==> src/rtl/optimized_mux.sv <==
// 4:1 single-bit mux in two equivalent forms (sum-of-products and 2-level tree),
// with a registered select result and a sticky/counting cross-check between the forms.
module optimized_mux #(
    parameter int CNT_W   = 8,
    parameter bit REG_OUT = 1'b1
) (
    input  logic             clk,
    input  logic             rst,
    input  logic [3:0]       D,
    input  logic [1:0]       S,
    output logic             y_dr,
    output logic             y_op,
    output logic             y_q,
    output logic             mismatch,
    output logic [CNT_W-1:0] err_cnt
);

    localparam logic [CNT_W-1:0] CNT_MAX = '1;

    logic diff;

    assign y_dr = (~S[1] & ~S[0] & D[0]) |
                  (~S[1] &  S[0] & D[1]) |
                  ( S[1] & ~S[0] & D[2]) |
                  ( S[1] &  S[0] & D[3]);

    // Tree form: S[0] picks within each pair, S[1] picks the pair.
    assign y_op = S[1] ? (S[0] ? D[3] : D[2]) : (S[0] ? D[1] : D[0]);

    assign diff = y_dr ^ y_op;

    // NOTE: sequential state uses non-blocking assignments so every flop samples
    // the pre-edge values; blocking here would create order-dependent simulation.
    always_ff @(posedge clk or posedge rst) begin
        if (rst) begin
            mismatch <= 1'b0;
            err_cnt  <= '0;
        end else if (diff) begin
            mismatch <= 1'b1;
            if (err_cnt != CNT_MAX) begin
                err_cnt <= err_cnt + 1'b1;
            end
        end
    end

    generate
        if (REG_OUT) begin : g_reg_out
            always_ff @(posedge clk or posedge rst) begin
                if (rst) begin
                    y_q <= 1'b0;
                end else begin
                    y_q <= y_op;
                end
            end
        end else begin : g_comb_out
            assign y_q = y_op;
        end
    endgenerate

endmodule

==> config.mk <==
export PLATFORM = asap7
export DESIGN_NAME = optimized_mux
export DESIGN_NICKNAME = d
export VERILOG_FILES = /design/src/rtl/optimized_mux.sv
export SDC_FILE = /design/constraint.sdc
export NUM_CORES = 1
export LEC_CHECK = 0
export ABC_AREA = 1
export BUFFER_PORTS_ARGS = -buffer_cell BUFx2_ASAP7_75t_R
export CAP_MARGIN = 20
export CORE_AREA = 1.5 1.5 5.6 5.8
export CORNER = BC
export CTS_CLUSTER_DIAMETER = 8
export DETAILED_ROUTE_END_ITERATION = 8
export DIE_AREA = 0 0 7.1 7.3
export SLEW_MARGIN = 20
export SYNTH_ARGS = -nofsm -noshare
export SYNTH_HDL_FRONTEND = slang
export SYNTH_SLANG_ARGS = --single-unit
export TNS_END_PERCENT = 1
==> constraint.sdc <==
# times in ps, capacitances in fF
create_clock -name clk -period 80 [get_ports clk]
set_clock_uncertainty 20 [all_clocks]
set_input_delay 4 -clock clk [delete_from_list [all_inputs] [get_ports clk]]
set_output_delay 4 -clock clk [all_outputs]
set_load 5 [all_outputs]
==> impl_metrics.toml, run 1 <==
[outcome]
status = "finished, violations left"
failed_checks = "negative setup slack"

[die]
placementRows = 15
ios = 20
start_util_pct = 14.0
die_height_um = 7.30
dieArea_um2 = 51.8
die_w_um = 7.10
coreArea_um2 = 16.4

[final_layout]
largest_reg_flops = 1
final_area_um2 = 4.26
fin_util_pct = 26.0
antenna_cells = 0
layout-drive-gt1-share_pct = 54.1
syn2layout_area_growth_pct = 84.8
top_register = "y_q"
nNetsFinal = 47
reg.largest.list = "y_q x1"

[logic_synthesis]
ys_types = 10
ys_seq_elements = 1
syn_area_per_cell_um2 = 0.0853
synth_area_um2 = 2.30
synthCells = 27
seq_area_frac_synth_pct = 16.5
synth_warnings = 1

[timing]
finalCritPeriodShare_pct = 114
grt_setup_unrepaired = "yes"
worst_slack_ps = -11.3
min_period_ps = 91.3
finalSetupViolations = 4
clock.fmax_ghz = 10.9
slew_violations = 0
slew_headroom_pct = 94.2
hold_viol = 0
worst_pin_slew_ps = 18.5

[setup_path]
critPathKind = "input pin to output pin"
path_depth = 5
cpMostUsedCell = "NAND2x2"
start_kind = "input pin"
required_ps = 56
crit_path_cell_trace = "BUFx12f > OR2x2 > NAND2x2 > NAND2x2 > BUFx6f"
cp_max_fo = 4
crit_slowest_cell = "OR2x2"
cp_slowest_stage_delay_ps = 18
path_buf_inv = 2
cp-end-kind = "output pin"
path_delay_family = "simple AND/OR/NAND/NOR gates"
arrival_ps = 67

[power]
pwr-share-seq_pct = 19.4
comb_power_share_pct = 80.6
power.internal_mw = 0.0497
clock_power_share_pct = 0
vdd_drop_max_uv = 3420
p_leak_nw = 2.08
p_per_area_mw_per_mm2 = 22200
switchingPower_mw = 0.0449
p_sw_share_pct = 47.4

[detailed_routing]
wire_per_inst_um = 0.821
via_per_inst = 2.51
drt_iter0_markers = 0
first_pass_iters = 1
wl_um = 55
routed-via-count = 168
postRouteAntennaNets = 0
drcViolationCount = 0

[global_route]
gr-total-overflow = 0
grtUsageTotal_pct = 1.30
grt_pass1_vias = 173
grt_first_pass_wirelength_um = 86
grt_max_degree = 5

[cts]
clk_pin_slew_ps = 0.3

[placement]
gp_congestion = 0.470
dp_hpwl_um = 54.3
place_ws_ps = -22.4
place_area_um2 = 3.59
io_buffers = 10

[worst_hold_path]
min_path_type = "input pin to asynchronous set/reset pin"

[flow_run]
drv_cap = 0
placed cells by master (no fill, tap or decap):
cell type / n
INVx2: 5
TIEHIx1: 1
BUFx6f: 4
BUFx3: 3
OR2x2: 1
BUFx2: 4
NAND2x2: 2
DFFASRHQNx1: 1
BUFx12f: 1
TIELOx1: 9
NAND2x1: 2
AOI21x1: 2
INVx1: 2
synth_stat cells:
cell	n	area, um^2
TIEHIx1	1	0.0437
BUFx2	10	0.729
TIELOx1	1	0.0437
OR2x2	1	0.0875
NAND2x2	2	0.292
INVx1	6	0.262
NAND2x1	2	0.175
INVx2	1	0.0583
DFFASRHQNx1	1	0.379
AOI21x1	2	0.233
power groups by stage:
stage,Combinational (mW),Sequential (mW),Clock [mW]
after floorplan,0.0571,0.0183,0
after global placement,0.0596,0.0184,0
after detailed placement,0.0598,0.0184,0
after CTS,0.0734,0.0184,0
after global routing,0.0794,0.0185,0
final,0.0762,0.0184,0
per-layer routing:
layer | up-vias | wire (um) | global-route usage [%] | part of all wire (%)
M5 | 0 | 5 | 0.509 | 9.1
M3 | 20 | 12 | 1.45 | 22
M1 | 74 | - | - | -
M6 | 0 | 0 | 0 | 0
M2 | 69 | 20 | 2.80 | 36
M4 | 5 | 16 | 1.87 | 29
M7 | - | 0 | 0 | 0
cell type report:
| type | instances | area, um^2 |
|---|---|---|
| fill | 91 | 12.1 |
| timing repair buffer | 12 | 1.40 |
| tap | 30 | 0.875 |
| multi-input combinational | 7 | 0.787 |
| tie | 10 | 0.437 |
| sequential | 1 | 0.379 |
| inverter | 7 | 0.379 |
kinds of logic (layout without fill, tap and decap cells):
kind of cell,Yosys count,in the layout,synth area share (%)
flops,1,1,16.5
simple gates,5,5,24.1
compound gates,2,2,10.1
buf+inv,17,19,45.6
other cells,2,10,3.80
final timing paths:
kind,startpoint,endpoint
max,S[0],y_op
min,rst,y_q$_DFF_PP0_
min in group clk,S[1],y_q$_DFF_PP0_
max in group asynchronous,rst,y_q$_DFF_PP0_
per-stage QoR:
step           instances  hold slack (ps)  power [mW]  setup TNS [ps]
6_report              67             5.85      0.0946           -33.1
5_1_grt               67             7.52      0.0978           -43.9
4_1_cts               67             5.73      0.0918           -36.1
3_5_place_dp          65            -18.3      0.0782           -63.2
3_3_place_gp          65            -18.3      0.0779           -60.9
2_1_floorplan         35            -30.1      0.0755           -4.69
tightest hold or removal path: stages:
cell and delay [ps]:
BUFx2 10, BUFx2 12, BUFx2 12, INVx1 5
timing repair:
| item | 4_1_cts | 5_1_grt |
|---|---|---|
| gates resized for setup | 14 | 5 |
| pin swaps | 6 | 6 |
| hold buffers | 2 | 0 |
| endpoints found under the hold margin | 1 | 0 |
| setup buffers | 0 | 0 |
| gates cloned | 0 | 0 |
| setup endpoints to repair | 4 | 4 |
(Power assumes the default switching activity.)
==> inputs of run 2 (changes only) <==
- CORE_AREA: 1.5 1.5 5.6 5.8 -> 3 3 7.1 7.3
- DIE_AREA: 0 0 7.1 7.3 -> 0 0 10.1 10.3
==> run 2 against run 1 <==
The run still ends with negative setup slack unresolved. Final area increased by 0.68%. Global-route usage fell by 0.35 points. Sequential share of layout area shrank 0.061 points. Sequential power about the same. Die area grew 100%. Final cell count did not move. First-iteration DRC count up 1. Setup slack lost 0.99 ps. Via count rose by 2.4%.
==> impl_metrics.toml, run 2 (synthesis results as in run 1) <==
[outcome]
status = "finished, violations left"
failed_checks = "negative setup slack"

[setup_path]
cp_max_fo = 4
required_ps = 56
crit_slowest_cell = "OR2x2"
crit_path_cell_trace = "BUFx12f > OR2x2 > NAND2x2 > NAND2x2 > BUFx6f"
start_kind = "input pin"
cp_slowest_stage_delay_ps = 18
cp-startpoint = "S[0]"
cp-end-kind = "output pin"
path_buf_inv = 2
arrival_ps = 68
path_delay_family = "simple AND/OR/NAND/NOR gates"
cpMostUsedCell = "NAND2x2"
critPathKind = "input pin to output pin"

[global_route]
grtUsageTotal_pct = 0.948
grt_max_degree = 5
grt_pass1_vias = 193
grt_first_pass_wirelength_um = 116
gr-total-overflow = 0

[power]
power.total_mw = 0.0956
p_per_area_mw_per_mm2 = 22300
p_leak_nw = 2.09
vdd_drop_max_uv = 3690

[die]
dieArea_um2 = 104
die_height_um = 10.3
start_util_pct = 14.0
die_w_um = 10.1
coreArea_um2 = 16.4
ios = 20
placementRows = 15

[timing]
slew_headroom_pct = 94.2
clock.fmax_ghz = 10.8
worst_slack_ps = -12.3
min_period_ps = 92.3
finalCritPeriodShare_pct = 115
worst_pin_slew_ps = 18.5
finalSetupViolations = 4
finalSetupTns_ps = -36.3
slew_violations = 0
grt_setup_unrepaired = "yes"
hold_viol = 0

[placement]
dp_hpwl_um = 83.3
io_buffers = 10
gp_congestion = 0.447
place_area_um2 = 3.59
place_ws_ps = -23.4

[detailed_routing]
wl_um = 88
routed-via-count = 172
drt_iter0_markers = 1
wl_m2_um = 19
drcViolationCount = 0
wire_per_inst_um = 1.31
postRouteAntennaNets = 0
first_pass_iters = 2
via_per_inst = 2.57
wl_m3_um = 27
wl_m4_um = 36

[flow_run]
drv_cap = 0

[final_layout]
final_cell_mix = "9 x TIELOx1, 5 x BUFx2, 4 x INVx2, 4 x BUFx6f"
nNetsFinal = 47
antenna_cells = 0
reg.largest.list = "y_q x1"
layout-drive-gt1-share_pct = 54.1
syn2layout_area_growth_pct = 86.0
largest_reg_flops = 1
final_common_cell = "TIELOx1"
top_register = "y_q"
fin_util_pct = 26.1
fill_cells = 92
final_area_um2 = 4.29

[worst_hold_path]
min_path_type = "input pin to asynchronous set/reset pin"

[cts]
clk_pin_slew_ps = 0.4
[run 2: cell types whose count changed in the layout (fill, tap and decap cells not counted)]
| cell | before | now |
|---|---|---|
| BUFx4f | 0 | 1 |
| BUFx3 | 3 | 1 |
| INVx3 | 0 | 1 |
| INVx2 | 5 | 4 |
| BUFx2 | 4 | 5 |
[run 2: area by class of cell]
cell class / instances / area [um^2] / area share, %
inverter: 7 / 0.394 / 9.18
multi-input combinational: 7 / 0.787 / 18.4
sequential: 1 / 0.379 / 8.84
tap: 30 / 0.875 / 20.4
tie: 10 / 0.437 / 10.2
timing repair buffer: 12 / 1.41 / 33.0
[run 2: worst max-delay path by stage]
stage,endpoint,slack [ps],depth (start not counted)
2_1_floorplan,y_op,-5,4
3_3_place_gp,y_dr,-22,5
3_5_place_dp,y_op,-23,5
4_1_cts,y_op,-14,5
5_1_grt,y_op,-16,6
6_report,y_op,-12,5
[run 2: power breakdown]
part	switching [mW]	internal, mW	leakage, nW
Clock	0	0	0
Sequential	0.000581	0.0178	0.119
Combinational	0.0453	0.0319	1.97
Total	0.0459	0.0498	2.09
[run 2: routing by layer]
metal  vias to the layer above  global-route usage, %  part of all wire [%]
M1                          74                      -                     -
M2                          73                   1.40                    22
M3                          20                   1.19                    31
M4                           5                   2.12                    41
M5                           0                  0.228                   4.5
M6                           0                      0                     0
M7                           -                      0                     0
[run 2: timing repair]
item / in CTS / in global routing
resized for setup: 17 / 3
endpoints found under the hold margin: 1 / 0
gates cloned: 0 / 0
setup buffers: 0 / 0
hold buffers: 2 / 0
pin swaps: 5 / 6
setup endpoints to repair: 4 / 4
[run 2: through the flow]
| stage | cells | hold WS (ps) |
|---|---|---|
| after floorplan | 35 | -30.1 |
| after global placement | 65 | -18.2 |
| after detailed placement | 65 | -18.0 |
| after CTS | 67 | 5.75 |
| after global routing | 67 | 7.09 |
| final | 67 | 5.61 |
[run 2: worst min-delay path, stage by stage]
cell and delay [ps]:
BUFx2 10, BUFx2 12, BUFx2 12, INVx1 5
